`config.mk`:
```
export PLATFORM = asap7
export DESIGN_NAME = step_controller_flat
export DESIGN_NICKNAME = d
export VERILOG_FILES = /design/src/rtl/step_controller_if.sv /design/src/rtl/step_controller.sv /design/src/flat_wrapper.sv
export SDC_FILE = /design/constraint.sdc
export NUM_CORES = 1
export LEC_CHECK = 0
export BUFFER_PORTS_ARGS = -buffer_cell BUFx4_ASAP7_75t_R
export CELL_PAD_IN_SITES_DETAIL_PLACEMENT = 0
export CELL_PAD_IN_SITES_GLOBAL_PLACEMENT = 1
export CORE_MARGIN = 1
export CORE_UTILIZATION = 34
export CORNER = WC
export DETAILED_ROUTE_END_ITERATION = 16
export PLACE_DENSITY_LB_ADDON = 0.1
export SYNTH_ARGS = -nofsm -noshare
export SYNTH_HDL_FRONTEND = slang
export SYNTH_SLANG_ARGS = --single-unit
```
`constraint.sdc`:
```
# times in ps, capacitances in fF
create_clock -name clock -period 440 [get_ports clock]
set_clock_uncertainty 20 [all_clocks]
set_input_delay 22 -clock clock [delete_from_list [all_inputs] [get_ports clock]]
set_output_delay 22 -clock clock [all_outputs]
set_load 5 [all_outputs]
```
`src/rtl/step_controller_if.sv`:
```
// Control and status bundle between the debug/console logic and step_controller.
// The controller takes the slave modport; whoever drives the controls takes master.
interface step_controller_if #(
   parameter int WIDTH      = 8,
   parameter int PRESCALE_W = 8
);
   logic                  start;
   logic                  stop;
   logic                  step;
   logic                  clear_req;
   logic [PRESCALE_W-1:0] prescale;
   logic [WIDTH-1:0]      count_in;
   logic [WIDTH-1:0]      bp_addr;
   logic                  bp_en;
   logic                  enable;
   logic                  clear;
   logic [1:0]            state;
   logic                  halted;

   modport master (
      output start, stop, step, clear_req, prescale, count_in, bp_addr, bp_en,
      input  enable, clear, state, halted
   );

   modport slave (
      input  start, stop, step, clear_req, prescale, count_in, bp_addr, bp_en,
      output enable, clear, state, halted
   );
endinterface

```
`src/rtl/step_controller.sv`:
```
// Run/halt/single-step sequencer feeding the program counter stage.
// Emits one-cycle enable pulses at a programmable rate and one-cycle clear
// pulses, and halts when the fed-back counter value hits a breakpoint.
//
// Optional macro STEP_CTRL_BREAKPOINT_EN: when defined, the breakpoint
// compare, the skip flag and the BREAK state are built. When undefined,
// bp_addr/bp_en are ignored and BREAK is never entered.
//
// state   | meaning
// --------+-------------------------------------------------------------
// IDLE 00 | halted, waiting for start/step; clear_req pulses clear
// RUN  01 | free running, one enable every prescale+1 cycles
// STEP 10 | single cycle; issues one enable then returns to IDLE
// BREAK 11| halted on breakpoint; start resumes past the matching address
module step_controller #(
   parameter int WIDTH      = 8,
   parameter int PRESCALE_W = 8
) (
   input logic              clock,
   input logic              reset,
   step_controller_if.slave bus
);

   typedef enum logic [1:0] {
      S_IDLE  = 2'b00,
      S_RUN   = 2'b01,
      S_STEP  = 2'b10,
      S_BREAK = 2'b11
   } state_t;

   state_t                state_q, state_n;
   logic                  enable_q, enable_n;
   logic                  clear_q, clear_n;
   logic [PRESCALE_W-1:0] pcnt_q, pcnt_n;
   logic                  bp_hit;

`ifdef STEP_CTRL_BREAKPOINT_EN
   logic skip_q, skip_n;

   // The registered enable is added so an increment still in flight is
   // compared against the value the counter is about to take.
   assign bp_hit = bus.bp_en && !skip_q &&
                   (bus.bp_addr == WIDTH'(bus.count_in + WIDTH'(enable_q)));
`else
   logic unused_bp;

   assign unused_bp = ^{bus.bp_addr, bus.bp_en};
   assign bp_hit    = 1'b0;
`endif

   // State, output pulses and prescale counter registers.
   always_ff @(posedge clock or posedge reset) begin
      if (reset) begin
         state_q  <= S_IDLE;
         enable_q <= 1'b0;
         clear_q  <= 1'b0;
         pcnt_q   <= '0;
`ifdef STEP_CTRL_BREAKPOINT_EN
         skip_q   <= 1'b0;
`endif
      end else begin
         state_q  <= state_n;
         enable_q <= enable_n;
         clear_q  <= clear_n;
         pcnt_q   <= pcnt_n;
`ifdef STEP_CTRL_BREAKPOINT_EN
         skip_q   <= skip_n;
`endif
      end
   end

   // Next state and next pulses; priority clear_req > stop > step > start.
   always_comb begin
      state_n  = state_q;
      enable_n = 1'b0;
      clear_n  = 1'b0;
      pcnt_n   = pcnt_q;
`ifdef STEP_CTRL_BREAKPOINT_EN
      skip_n   = skip_q;
`endif
      case (state_q)
         S_IDLE: begin
            if (bus.clear_req) begin
               clear_n = 1'b1;
            end else if (!bus.stop) begin
               if (bus.step) begin
                  state_n = S_STEP;
               end else if (bus.start) begin
                  state_n = S_RUN;
                  pcnt_n  = '0;
`ifdef STEP_CTRL_BREAKPOINT_EN
                  skip_n  = 1'b0;
`endif
               end
            end
         end
         S_RUN: begin
            if (bus.clear_req) begin
               clear_n = 1'b1;
               state_n = S_IDLE;
            end else if (bus.stop) begin
               state_n = S_IDLE;
            end else if (pcnt_q == bus.prescale) begin
               pcnt_n = '0;
               if (bp_hit) begin
                  state_n = S_BREAK;
               end else begin
                  enable_n = 1'b1;
`ifdef STEP_CTRL_BREAKPOINT_EN
                  skip_n   = 1'b0;
`endif
               end
            end else begin
               // A prescale lowered below pcnt lets pcnt wrap through zero.
               pcnt_n = pcnt_q + PRESCALE_W'(1);
            end
         end
         S_STEP: begin
            enable_n = 1'b1;
            state_n  = S_IDLE;
         end
         S_BREAK: begin
            if (bus.clear_req) begin
               clear_n = 1'b1;
               state_n = S_IDLE;
            end else if (bus.stop) begin
               state_n = S_IDLE;
            end else if (bus.step) begin
               state_n = S_STEP;
            end else if (bus.start) begin
               state_n = S_RUN;
               pcnt_n  = '0;
`ifdef STEP_CTRL_BREAKPOINT_EN
               skip_n  = 1'b1;
`endif
            end
         end
         default: state_n = S_IDLE;
      endcase
   end

   assign bus.enable = enable_q;
   assign bus.clear  = clear_q;
   assign bus.state  = state_q;
   assign bus.halted = (state_q == S_IDLE) || (state_q == S_BREAK);

endmodule

```
`src/flat_wrapper.sv`:
```
// flat-port wrapper written by rule: the top's interface ports become plain ports
module step_controller_flat 
#(
   parameter int WIDTH      = 8,
   parameter int PRESCALE_W = 8
)
  (clock, reset, bus_start, bus_stop, bus_step, bus_clear_req, bus_prescale, bus_count_in, bus_bp_addr, bus_bp_en, bus_enable, bus_clear, bus_state, bus_halted);
  step_controller_if #(.WIDTH(WIDTH), .PRESCALE_W(PRESCALE_W)) bus_i ();
  input logic clock;
  input logic reset;
  input wire logic [$bits(bus_i.start)-1:0] bus_start;
  input wire logic [$bits(bus_i.stop)-1:0] bus_stop;
  input wire logic [$bits(bus_i.step)-1:0] bus_step;
  input wire logic [$bits(bus_i.clear_req)-1:0] bus_clear_req;
  input wire logic [$bits(bus_i.prescale)-1:0] bus_prescale;
  input wire logic [$bits(bus_i.count_in)-1:0] bus_count_in;
  input wire logic [$bits(bus_i.bp_addr)-1:0] bus_bp_addr;
  input wire logic [$bits(bus_i.bp_en)-1:0] bus_bp_en;
  output wire logic [$bits(bus_i.enable)-1:0] bus_enable;
  output wire logic [$bits(bus_i.clear)-1:0] bus_clear;
  output wire logic [$bits(bus_i.state)-1:0] bus_state;
  output wire logic [$bits(bus_i.halted)-1:0] bus_halted;
  assign bus_i.start = bus_start;
  assign bus_i.stop = bus_stop;
  assign bus_i.step = bus_step;
  assign bus_i.clear_req = bus_clear_req;
  assign bus_i.prescale = bus_prescale;
  assign bus_i.count_in = bus_count_in;
  assign bus_i.bp_addr = bus_bp_addr;
  assign bus_i.bp_en = bus_bp_en;
  assign bus_enable = bus_i.enable;
  assign bus_clear = bus_i.clear;
  assign bus_state = bus_i.state;
  assign bus_halted = bus_i.halted;
  step_controller #(.WIDTH(WIDTH), .PRESCALE_W(PRESCALE_W)) u_core (.clock(clock), .reset(reset), .bus(bus_i));
endmodule
```
; ---- After elaboration in Yosys (flattened, before gate mapping)
; Cells that the tools add are included.
[word_totals]
mem_count = 0
register_bits = 12
elab_cells = 48
output_inout_bits = 5
latch_bits = 0
rom_bits = 0
ramBits = 0
in_bits = 31
[classes]
bitwise_logic = 0
n_div = 0
shifts = 0
add_sub_neg = 1
n_reduce_logical = 7
n_eq_ne = 13
muxes = 23
order_cmp = 0
multipliers = 0
[ops]
columns = operator, count
row1 = $mux W8, 7
row2 = $mux W2, 8
row3 = $pmux W8 S2, 1
row4 = $ne A2 B2 Y1 const B, 7
row5 = $add A8 B1 Y8 const B, 1
row6 = $eq A8 B8 Y1, 1
row7 = $pmux W2 S4, 1
row8 = $reduce_and A7 Y1, 1
row9 = $mux W1, 5
row10 = $eq A2 B2 Y1 const B, 2
row11 = $ne A3 B3 Y1 const B, 1
row12 = $reduce_and A3 Y1, 1
row13 = $reduce_or A3 Y1, 1
row14 = $eq A2 B1 Y1 const B, 1
row15 = $logic_not A2 Y1, 1
row16 = $ne A2 B1 Y1 const B, 1
row17 = $pmux W1 S2, 1
row18 = $reduce_bool A2 Y1, 1
row19 = $reduce_or A2 Y1, 1
row20 = $logic_or A1 B1 Y1, 1

; ---- Depth between registers and ports, before layout
; Gate-level depths: netlist of the first run.
[logic_depth]
word_depth = 5
depth_mapped = 7
ltp_nobuf = 5

; ---- Least setup slack after synthesis of the first run
; Ideal clock, no wire load.
[synth_path]
kind = flip-flop to flip-flop
from = register u_core.pcnt_q[1]
to = register u_core.pcnt_q[0]
setup_slack_ps = -23.6
t_required_ps = 409.4
n_path_buf = 1
setup_time_ps = 10.6
path_stages_with_launch = 7
t_arrival_ps = 433.0
cell_sequence = DFFASRHQNx1 > XNOR2x1 > OR4x1 > OA211x2 > OR3x2 > OA211x2 > BUFx6f
[synth_between]
elab_chain_cells = 5
[synth_lines]
columns = item, line
row1 = "start, declared", step_controller.sv:34  ; logic [PRESCALE_W-1:0] pcnt_q, pcnt_n;
row2 = "start signal, assigned", step_controller.sv:65  ; pcnt_q <= pcnt_n;
row3 = $eq A8 B8 Y1, step_controller.sv:103  ; end else if (pcnt_q == bus.prescale) begin
row4 = $mux W8, step_controller.sv:103
row5 = $mux W8, step_controller.sv:101  ; end else if (bus.stop) begin
row6 = $mux W8, step_controller.sv:98  ; if (bus.clear_req) begin
row7 = $pmux W8 S2, step_controller.sv:81  ; case (state_q)
; Every way passes these cells. The select of a mux whose other input is x is not followed.
; A chain may end at the register's enable or synchronous reset.

; ---- Final worst setup path of the first run
[layout_path]
from = register u_core.pcnt_q[0]
to = register u_core.pcnt_q[3]
[layout_between]
elab_chain_cells = 5
word_cells_on_any_way = 6
cone_classes = 1 x add/sub / 1 x eq/ne / 4 x mux
[layout_lines]
columns = item, line
row1 = $add A8 B1 Y8 or $eq A8 B8 Y1 (tied branches), "step_controller.sv:115, step_controller.sv:103"
row2 = $mux W8 *, step_controller.sv:103
row3 = $mux W8 *, step_controller.sv:101
row4 = $mux W8 *, step_controller.sv:98
row5 = $pmux W8 S2 *, step_controller.sv:81
; Mark *: on every way between the ends. The rest lies on a longest branch, timed or not. The select of a mux whose other input is x is not followed.

==> results of run 1 <==
==> layout make-up <==
cell class / count / area share
inverters: 15 / 0.0416
repair buffers: 35 / 0.187
tie cells: 12 / 0.0312
flip-flops and latches: 12 / 0.270
multi-input cells: 58 / 0.384
clock buffers: 3 / 0.0130
well taps: 42 / 0.0727
==> power by group through the flow <==
| stage | Clock [uW] | Combinational, uW | Sequential [uW] |
|---|---|---|---|
| finish | 13.6 | 27.4 | 23.6 |
| global placement | 0 | 26.9 | 24.1 |
| global route | 14.6 | 28.9 | 24.0 |
| floorplan | 0 | 18.4 | 25.9 |
| CTS | 13.7 | 27.4 | 23.7 |
| detailed placement | 0 | 27.0 | 24.1 |
==> flip-flops by register name (all words and copies together), names as in the netlist <==
name,flops
u_core.bus.state,2
u_core.bus.enable,1
u_core.pcnt_q,8
u_core.bus.clear,1
==> synth_stat cells (2+ instances only) <==
library cell	n	area share
AO21x1	7	0.050
AND3x2	5	0.042
OA211x2	3	0.029
OR4x1	3	0.025
NAND2x1	4	0.029
XNOR2x1	8	0.11
OAI21x1	3	0.029
AND3x1	3	0.021
AND2x2	2	0.014
OA21x2	2	0.017
BUFx6f	2	0.024
NOR2x1	3	0.021
OR3x1	4	0.029
OR2x2	2	0.014
DFFASRHQNx1	12	0.37
INVx1	14	0.050
XNOR2x2	2	0.026
==> stage by stage <==
stage | worst slack, ps | total power [uW] | utilization | std cells | area, sq um
3_5_place_dp | 23.0 | 51.2 | 0.485 | 170 | 16.3
5_1_grt | 6.65 | 67.5 | 0.500 | 177 | 16.8
6_report | 16.9 | 64.5 | 0.500 | 177 | 16.8
2_1_floorplan | -11.2 | 44.3 | - | 101 | 12.7
4_1_cts | 17.1 | 64.8 | 0.498 | 176 | 16.8
3_3_place_gp | 21.4 | 51.0 | 0.485 | 170 | 16.3
==> layer usage <==
metal / global-route usage / up-vias / wire length (um)
M7: 0 / - / 0
M6: 0 / 0 / 0
M5: 0.0237 / 0 / 11
M4: 0.0182 / 12 / 17
M3: 0.0882 / 37 / 107
M2: 0.108 / 492 / 90
M1: - / 368 / -
==> cells by family after synthesis <==
logic type                 after synthesis  share of synthesized area
other                                    1                    0.00358
buffers and inverters                   19                     0.0943
adders and majority gates                1                     0.0107
DFF                                     12                      0.372
and+or+nand+nor                         31                      0.243
xor gates and xnor gates                10                      0.141
AOI/OAI and AO/OA                       16                      0.135
==> worst paths after layout <==
kind	to	slack [ps]
worst max-delay path	u_core.pcnt_q[3]	17
worst min-delay path	u_core.bus.state[1]	7
min in group asynchronous	u_core.bus.clear	13
worst max register to register	u_core.pcnt_q[3]	17
worst min register to register	u_core.bus.enable	97
max in group asynchronous	u_core.pcnt_q[5]	345
==> worst register-to-register path, delay by kind of cell (launching register included) <==
family | cells | stage delay [ps]
flip-flops | 1 | 117
AO/OA/AOI/OAI | 2 | 112
XOR/XNOR | 1 | 43
AND/OR/NAND/NOR | 2 | 123
==> repair_timing <==
item,in CTS,in global routing
endpoints found under the hold margin,14,1
setup buffers,0,0
hold buffers,3,1
setup endpoints to repair,0,0
==> results.py, run 1 <==
metrics = {
    "worst_setup_path": {
        "path_buf_inv": 0,
        "critical_path_depth": 5,
        "critical_path_required_ps": 472,
        "critPathTopFamily": "simple AND/OR/NAND/NOR gates",
        "r2r_cells": 5,
        "crit_type": "reg -> reg",
        "max_stage_delay_ps": 117,
        "crit_path_end_kind": "flop",
        "arrival_ps": 455,
        "crit_start": "u_core.pcnt_q[0]",
        "critical_path.max_fanout": 5,
        "startpoint_type": "flop",
        "r2r-start": "u_core.pcnt_q[0]",
        "path_cells": "XNOR2x1, OR4x1, OA211x2, OR3x2, OA211x2",
        "path_common_cell": "OA211x2",
        "slowest_stage": "DFFASRHQNx1",
    },
    "yosys": {
        "avgSynthCellArea_sq_um": 0.136,
        "synth_area_sq_um": 12.2,
        "yosys_register_bits": 12,
        "ys_seq_area_frac": 0.372,
        "async_flop_share": 1.00,
        "yosys.cell_types.count": 28,
        "synthCells": 90,
        "synth_warnings": 1,
        "yosys_most_used_dff": "DFFASRHQNx1",
    },
    "floorplanning": {
        "rows": 21,
        "fp.coreArea_sq_um": 33.7,
        "die_w_um": 7.99,
        "dieHeight_um": 7.99,
        "io_pins": 36,
        "initial_core_util": 0.363,
        "die_area_sq_um": 63.9,
    },
    "power": {
        "ir_worst_vdd_uv": 977,
        "internal-power_uw": 41.4,
        "p_clk_frac": 0.210,
        "p_sw_frac": 0.356,
        "total_switching_power_uw": 23.0,
        "power.leakage_uw": 0.181,
        "comb_power_share": 0.425,
        "pwr-share-seq": 0.365,
        "powerDensity_mw_per_mm2": 3830,
    },
    "sta": {
        "setup_violations": 0,
        "hold_slack_ps": 7.19,
        "tightest_slew_ps": 164,
        "relSlewSlack": 0.487,
        "rsz0062_at_grt": "false",
        "hold_viol": 0,
        "final_max_slew_viol_count": 0,
        "min_period_ps": 423,
        "fin_crit_sh": 0.962,
        "fin_tns_setup_ps": 0,
        "fmax_mhz": 2360,
    },
    "min_path": {
        "min_path_type": "in -> reg",
        "worstHoldStart": "bus_step",
        "min_path_cells": 3,
    },
    "clock_network": {
        "ctsRootBufferMaster": "BUFx2",
        "cts_max_path_buffers": 2,
        "numCtsBuffers": 3,
        "cts_tree": "done",
        "cts_resized": 0,
        "clk_latency_ps": 60,
        "cts.sinks": 12,
        "clk_pin_slew_ps": 36,
        "htree_levels": 1,
    },
    "layout": {
        "fillers": 198,
        "final_cell_mix": "BUFx2 (19), BUFx4 (18), INVx1 (14), DFFASRHQNx1 (12), TIEHIx1 (12)",
        "seq_area_sq_um": 4.55,
        "nets": 168,
        "drive_gt1_frac": 0.437,
        "num_antenna_cells": 0,
        "multi_input_area_sq_um": 6.47,
        "syn2layout_area_growth_pct": 37.8,
        "final_common_cell": "BUFx2",
    },
    "placed_design": {
        "place_congestion": 0.458,
        "io_buffers": 18,
        "place_hpwl_um": 184,
    },
    "routing": {
        "drc": 0,
        "routed-via-count": 909,
        "ant_nets": 0,
        "drtIter0Drc": 27,
        "routed_wirelength_um": 226,
        "vias_per_cell": 5.14,
        "drt_pass1_iterations": 2,
        "detail_route.wl_per_cell_um": 1.28,
    },
    "global_routing": {
        "grt_pass1_vias": 950,
        "grt-ovfl-total": 0,
        "grt_pass1_wl_um": 404,
        "grt_max_degree": 13,
        "grt_usage": 0.0482,
    },
    "run_status": {
        "status": "completed",
    },
    "run": {
        "drv_cap": 0,
    },
}
No activity file was read; power rests on OpenSTA's default activity.
==> run 2: changes to the inputs <==
- GPL_TIMING_DRIVEN: unset -> 0
==> run 2 against run 1 <==
  * Final area grew 0.61%
  * Largest cell class unchanged
  * Combinational power grew 6%
  * Via count grew 2.3%
  * Wire length grew 4.0%
  * Critical endpoint unchanged
  * Sequential cell count is the same
==> results.py, run 2 (synthesis gave the netlist of run 1 again) <==
metrics = {
    "placed_design": {
        "dpl_worst_slack_ps": -37.2,
        "place_hpwl_um": 179,
        "place_congestion": 0.475,
        "post-place-cells": 161,
        "placed_area_sq_um": 15.8,
        "io_buffers": 18,
    },
    "power": {
        "pwr-share-seq": 0.353,
        "ir_worst_vdd_uv": 925,
        "power.leakage_uw": 0.190,
        "internal-power_uw": 42.2,
        "total_switching_power_uw": 23.4,
        "powerDensity_mw_per_mm2": 3880,
        "comb_power_share": 0.441,
        "p_sw_frac": 0.355,
        "p_clk_frac": 0.205,
    },
    "floorplanning": {
        "rows": 21,
        "dieHeight_um": 7.99,
        "fp.coreArea_sq_um": 33.7,
        "die_area_sq_um": 63.9,
        "die_w_um": 7.99,
        "initial_core_util": 0.363,
        "io_pins": 36,
    },
    "worst_setup_path": {
        "startpoint_type": "flop",
        "path_cells": "XNOR2x1, OR4x1, OA211x2, OR3x2, OA211x2, BUFx6f",
        "critical_path.max_fanout": 3,
        "critPathTopFamily": "simple AND/OR/NAND/NOR gates",
        "path_buf_inv": 1,
        "crit_path_end_kind": "flop",
        "crit_type": "reg -> reg",
        "arrival_ps": 468,
        "max_stage_delay_ps": 109,
        "slowest_stage": "DFFASRHQNx1",
        "critical_path_required_ps": 481,
        "path_common_cell": "OA211x2",
    },
    "layout": {
        "num_antenna_cells": 0,
        "fin_cells": 177,
        "drive_gt1_frac": 0.437,
        "syn2layout_area_growth_pct": 38.7,
        "nets": 168,
        "final_cell_mix": "BUFx4 (18), BUFx2 (16), INVx1 (14), DFFASRHQNx1 (12), TIEHIx1 (12)",
        "regMostFlops": "u_core.pcnt_q",
        "final_common_cell": "BUFx4",
        "fin_area_sq_um": 16.9,
        "largest_reg_flops": 8,
    },
    "sta": {
        "tightest_slew_ps": 164,
        "rsz0062_at_grt": "false",
        "fin_crit_sh": 0.972,
        "setup_violations": 0,
        "relSlewSlack": 0.489,
        "hold_slack_ps": 3.30,
        "fmax_mhz": 2340,
        "hold_viol": 0,
        "min_period_ps": 428,
        "setup_slack_ps": 12.4,
        "final_max_slew_viol_count": 0,
    },
    "global_routing": {
        "busiest_layer": "M2",
        "grt.m3_usage": 0.0838,
        "grt_pass1_vias": 902,
        "use_m4": 0.0176,
        "grt_usage": 0.0484,
        "grt_use_m2": 0.113,
        "grt_max_degree": 13,
        "grt-ovfl-total": 0,
        "grt_pass1_wl_um": 401,
    },
    "clock_network": {
        "clk_latency_ps": 60,
        "htree_levels": 1,
        "cts_max_path_buffers": 2,
        "numCtsBuffers": 3,
        "cts.sinks": 12,
        "cts_tree": "done",
        "clk_pin_slew_ps": 34,
        "ctsRootBufferMaster": "BUFx2",
    },
    "min_path": {
        "min_path_type": "in -> reg",
    },
    "routing": {
        "routed-via-count": 930,
        "drc": 0,
        "drt_pass1_iterations": 2,
        "drt-m2-wl_um": 99,
        "ant_nets": 0,
        "drtIter0Drc": 28,
        "vias_per_cell": 5.25,
        "m3WireLength_um": 104,
        "routed_wirelength_um": 235,
        "detail_route.wl_per_cell_um": 1.33,
        "dr_wl_m4_um": 19,
    },
    "run": {
        "drv_cap": 0,
    },
    "run_status": {
        "status": "completed",
    },
}
-- run 2: cell count changes in the layout (fill, tap and decap cells not counted) --
cell	previous run	this run
BUFx2	19	16
BUFx3	0	2
BUFx6f	1	2
-- run 2: layout make-up --
type | count | area [sq um]
buffer | 3 | 0.379
tap | 42 | 1.22
fill | 210 | 16.7
clock buffer | 3 | 0.219
timing repair buffer | 32 | 2.87
tie | 12 | 0.525
inverter | 15 | 0.700
multi-input combinational | 58 | 6.47
sequential | 12 | 4.55
-- run 2: worst paths after layout --
check / start / to / slack [ps] / cells after the start
hold reg to reg: u_core.bus.state[1] / u_core.bus.enable / 88 / 2
setup reg to reg: u_core.pcnt_q[0] / u_core.pcnt_q[3] / 12 / 6
setup / recovery: u_core.pcnt_q[0] / u_core.pcnt_q[3] / 12 / 6
hold / removal: bus_clear_req / u_core.bus.clear / 3 / 3
min in group asynchronous: reset / u_core.bus.state[0] / 15 / 3
max in group asynchronous: reset / u_core.pcnt_q[5] / 348 / 3
-- run 2: worst reg2reg max path, stage by stage, from the launching register on --
cell         delay (ps)
DFFASRHQNx1         109
XNOR2x1              41
OR4x1                67
OA211x2              52
OR3x2                55
OA211x2              58
BUFx6f               27
-- run 2: repair_timing --
| item | CTS | global route |
|---|---|---|
| endpoints found under the hold margin | 15 | 0 |
| setup endpoints to repair | 2 | 5 |
| hold buffers | 3 | 0 |
| setup buffers | 10 | 1 |
| pin swaps | 1 | 8 |
| gates resized for setup | 1 | 1 |
-- run 2: per-stage QoR --
stage	setup TNS, ps	power, uW	utilization
2_1_floorplan	-22.4	44.3	-
3_3_place_gp	-71.3	50.2	0.468
3_5_place_dp	-73.9	50.5	0.468
4_1_cts	0	67.7	0.503
5_1_grt	0	68.9	0.503
6_report	0	65.8	0.503
-- run 2: routing by layer --
metal  part of all wire  vias up
M1                    -      367
M2                 0.42      505
M3                 0.44       46
M4                0.081       12
M5                0.051        0
M6                    0        0
M7                    0        -
-- run 2: power groups by stage --
stage	Combinational (uW)	Clock (uW)	Sequential [uW]
3_5_place_dp	23.7	0	26.8
3_3_place_gp	23.4	0	26.7
6_report	29.0	13.5	23.3
2_1_floorplan	18.4	0	25.9
4_1_cts	30.5	13.8	23.4
5_1_grt	30.6	14.8	23.6
==> run 3: changes to the inputs <==
- CELL_PAD_IN_SITES_GLOBAL_PLACEMENT: 1 -> 2
- CORE_UTILIZATION: 34 -> 27
==> run 3 against run 2 <==
  * Non-clock buffer count down 1
  * Final area down 0.34%
  * Clock power up 7%
  * Sequential cell count unchanged
  * Die area up 19%
  * Combinational power down 6%
  * Register-to-register slack better by 2 ps
  * Hold slack better by 1.1 ps
  * Maximum frequency up 0.46%
  * Global-route usage down 0.37 points
  * Sequential power about the same
==> results.py, run 3 (synthesis gave the netlist of run 1 again) <==
metrics = {
    "clock_network": {
        "clk_latency_ps": 62,
        "htree_levels": 1,
        "numCtsBuffers": 3,
        "cts_tree": "done",
        "cts.sinks": 12,
        "clk_pin_slew_ps": 35,
        "cts_max_path_buffers": 2,
        "ctsRootBufferMaster": "BUFx2",
        "cts_resized": 0,
    },
    "global_routing": {
        "grt_pass1_wl_um": 428,
        "grt_pass1_vias": 944,
        "grt_max_degree": 13,
        "grt_usage": 0.0447,
        "grt-ovfl-total": 0,
    },
    "worst_setup_path": {
        "r2r_slack_ps": 14,
        "critical_path_required_ps": 481,
        "critPathTopFamily": "simple AND/OR/NAND/NOR gates",
        "path_cells": "XNOR2x1, OR4x1, OA211x2, OR3x2, BUFx2, AND2x2",
        "startpoint_type": "flop",
        "slowest_stage": "DFFASRHQNx1",
        "crit_path_end_kind": "flop",
        "r2r-end": "u_core.pcnt_q[1]",
        "crit_type": "reg -> reg",
        "path_buf_inv": 1,
        "r2r-start": "u_core.pcnt_q[0]",
        "critical_path.max_fanout": 4,
        "r2r_cells": 6,
        "arrival_ps": 467,
        "crit_start": "u_core.pcnt_q[0]",
        "max_stage_delay_ps": 114,
    },
    "placed_design": {
        "io_buffers": 18,
        "place_congestion": 0.477,
        "place_hpwl_um": 191,
        "placed_area_sq_um": 15.9,
    },
    "floorplanning": {
        "die_area_sq_um": 76.1,
        "initial_core_util": 0.282,
        "rows": 24,
        "io_pins": 36,
        "die_w_um": 8.73,
        "fp.coreArea_sq_um": 43.4,
        "dieHeight_um": 8.73,
    },
    "routing": {
        "drc": 0,
        "vias_per_cell": 5.02,
        "routed_wirelength_um": 251,
        "detail_route.wl_per_cell_um": 1.38,
        "routed-via-count": 914,
        "ant_nets": 0,
        "drtIter0Drc": 11,
        "drt_pass1_iterations": 2,
    },
    "min_path": {
        "worstHoldStart": "bus_clear_req",
        "min_path_cells": 3,
        "min_path_type": "in -> reg",
        "worstHoldEndpoint": "u_core.bus.clear",
    },
    "layout": {
        "fin_area_sq_um": 16.9,
        "nets": 167,
        "largest_reg_flops": 8,
        "num_antenna_cells": 0,
        "post-route-util": 0.389,
        "regMostFlops": "u_core.pcnt_q",
        "syn2layout_area_growth_pct": 38.2,
        "drive_gt1_frac": 0.433,
        "final_cell_mix": "BUFx2 (18), BUFx4 (18), INVx1 (14), DFFASRHQNx1 (12), TIEHIx1 (12)",
    },
    "sta": {
        "fin_tns_setup_ps": 0,
        "min_period_ps": 426,
        "hold_slack_ps": 4.43,
        "hold_viol": 0,
        "fin_crit_sh": 0.967,
        "final_max_slew_viol_count": 0,
        "setup_violations": 0,
        "fmax_mhz": 2350,
        "rsz0062_at_grt": "false",
        "relSlewSlack": 0.451,
        "tightest_slew_ps": 176,
    },
    "power": {
        "power.leakage_uw": 0.179,
        "ir_worst_vdd_uv": 640,
        "powerDensity_mw_per_mm2": 3850,
    },
    "run_status": {
        "status": "completed",
    },
    "run": {
        "drv_cap": 0,
    },
}
-- run 3: cell count changes in the layout (fill, tap and decap cells not counted), sizes merged --
| cell | previous run | this run |
|---|---|---|
| BUF | 38 | 37 |
-- run 3: metrics by stage --
step                power (uW)  setup WS (ps)  instances
floorplan                 44.3          -11.2        101
global placement          50.5          -41.0        167
detailed placement        50.5          -39.3        167
CTS                       65.7           8.83        182
global route              67.8           1.38        182
finish                    65.0           14.3        182
-- run 3: worst register-to-register path: cells and delay by family (launching register included) --
family | cells | stage delay, ps
and+or+nand+nor | 3 | 161
xor gates and xnor gates | 1 | 41
buffers and inverters | 1 | 40
DFF | 1 | 114
AOI/OAI and AO/OA | 1 | 52
-- run 3: final cells by class --
type,instances,area (sq um)
tie,12,0.525
inverter,15,0.700
buffer,2,0.160
sequential,12,4.55
multi-input combinational,58,6.47
tap,48,1.40
clock buffer,3,0.219
fill,248,26.5
timing repair buffer,32,2.86
-- run 3: worst max path at each step --
stage                     slack [ps]          endpoint  cells past startpoint
after floorplan                  -11  u_core.pcnt_q[3]                      6
after global placement           -41  u_core.pcnt_q[0]                      6
after detailed placement         -39  u_core.pcnt_q[0]                      6
after CTS                          9  u_core.pcnt_q[1]                      6
after global routing               1  u_core.pcnt_q[1]                      6
final                             14  u_core.pcnt_q[1]                      6
-- run 3: routing by layer --
metal  part of all wire  vias to the layer above  global-route usage  routed length (um)
M4                0.076                       13              0.0166                  19
M6                    0                        0                   0                   0
M1                    -                      366                   -                   -
M5                0.052                        0              0.0219                  13
M3                 0.47                       41              0.0850                 118
M7                    0                        -                   0                   0
M2                 0.40                      494              0.0957                 101
-- run 3: what timing repair did --
action,in CTS,in global routing
hold buffers,3,0
setup buffers,11,0
endpoints found under the hold margin,15,0
endpoints found under the setup margin,2,0
-- run 3: power by group --
group          total, uW  leakage (uW)  internal [uW]  switching [uW]
logic               27.3         0.153           14.9            12.3
registers           23.3        0.0237           20.7            2.56
clock network       14.4       0.00283           5.49            8.92
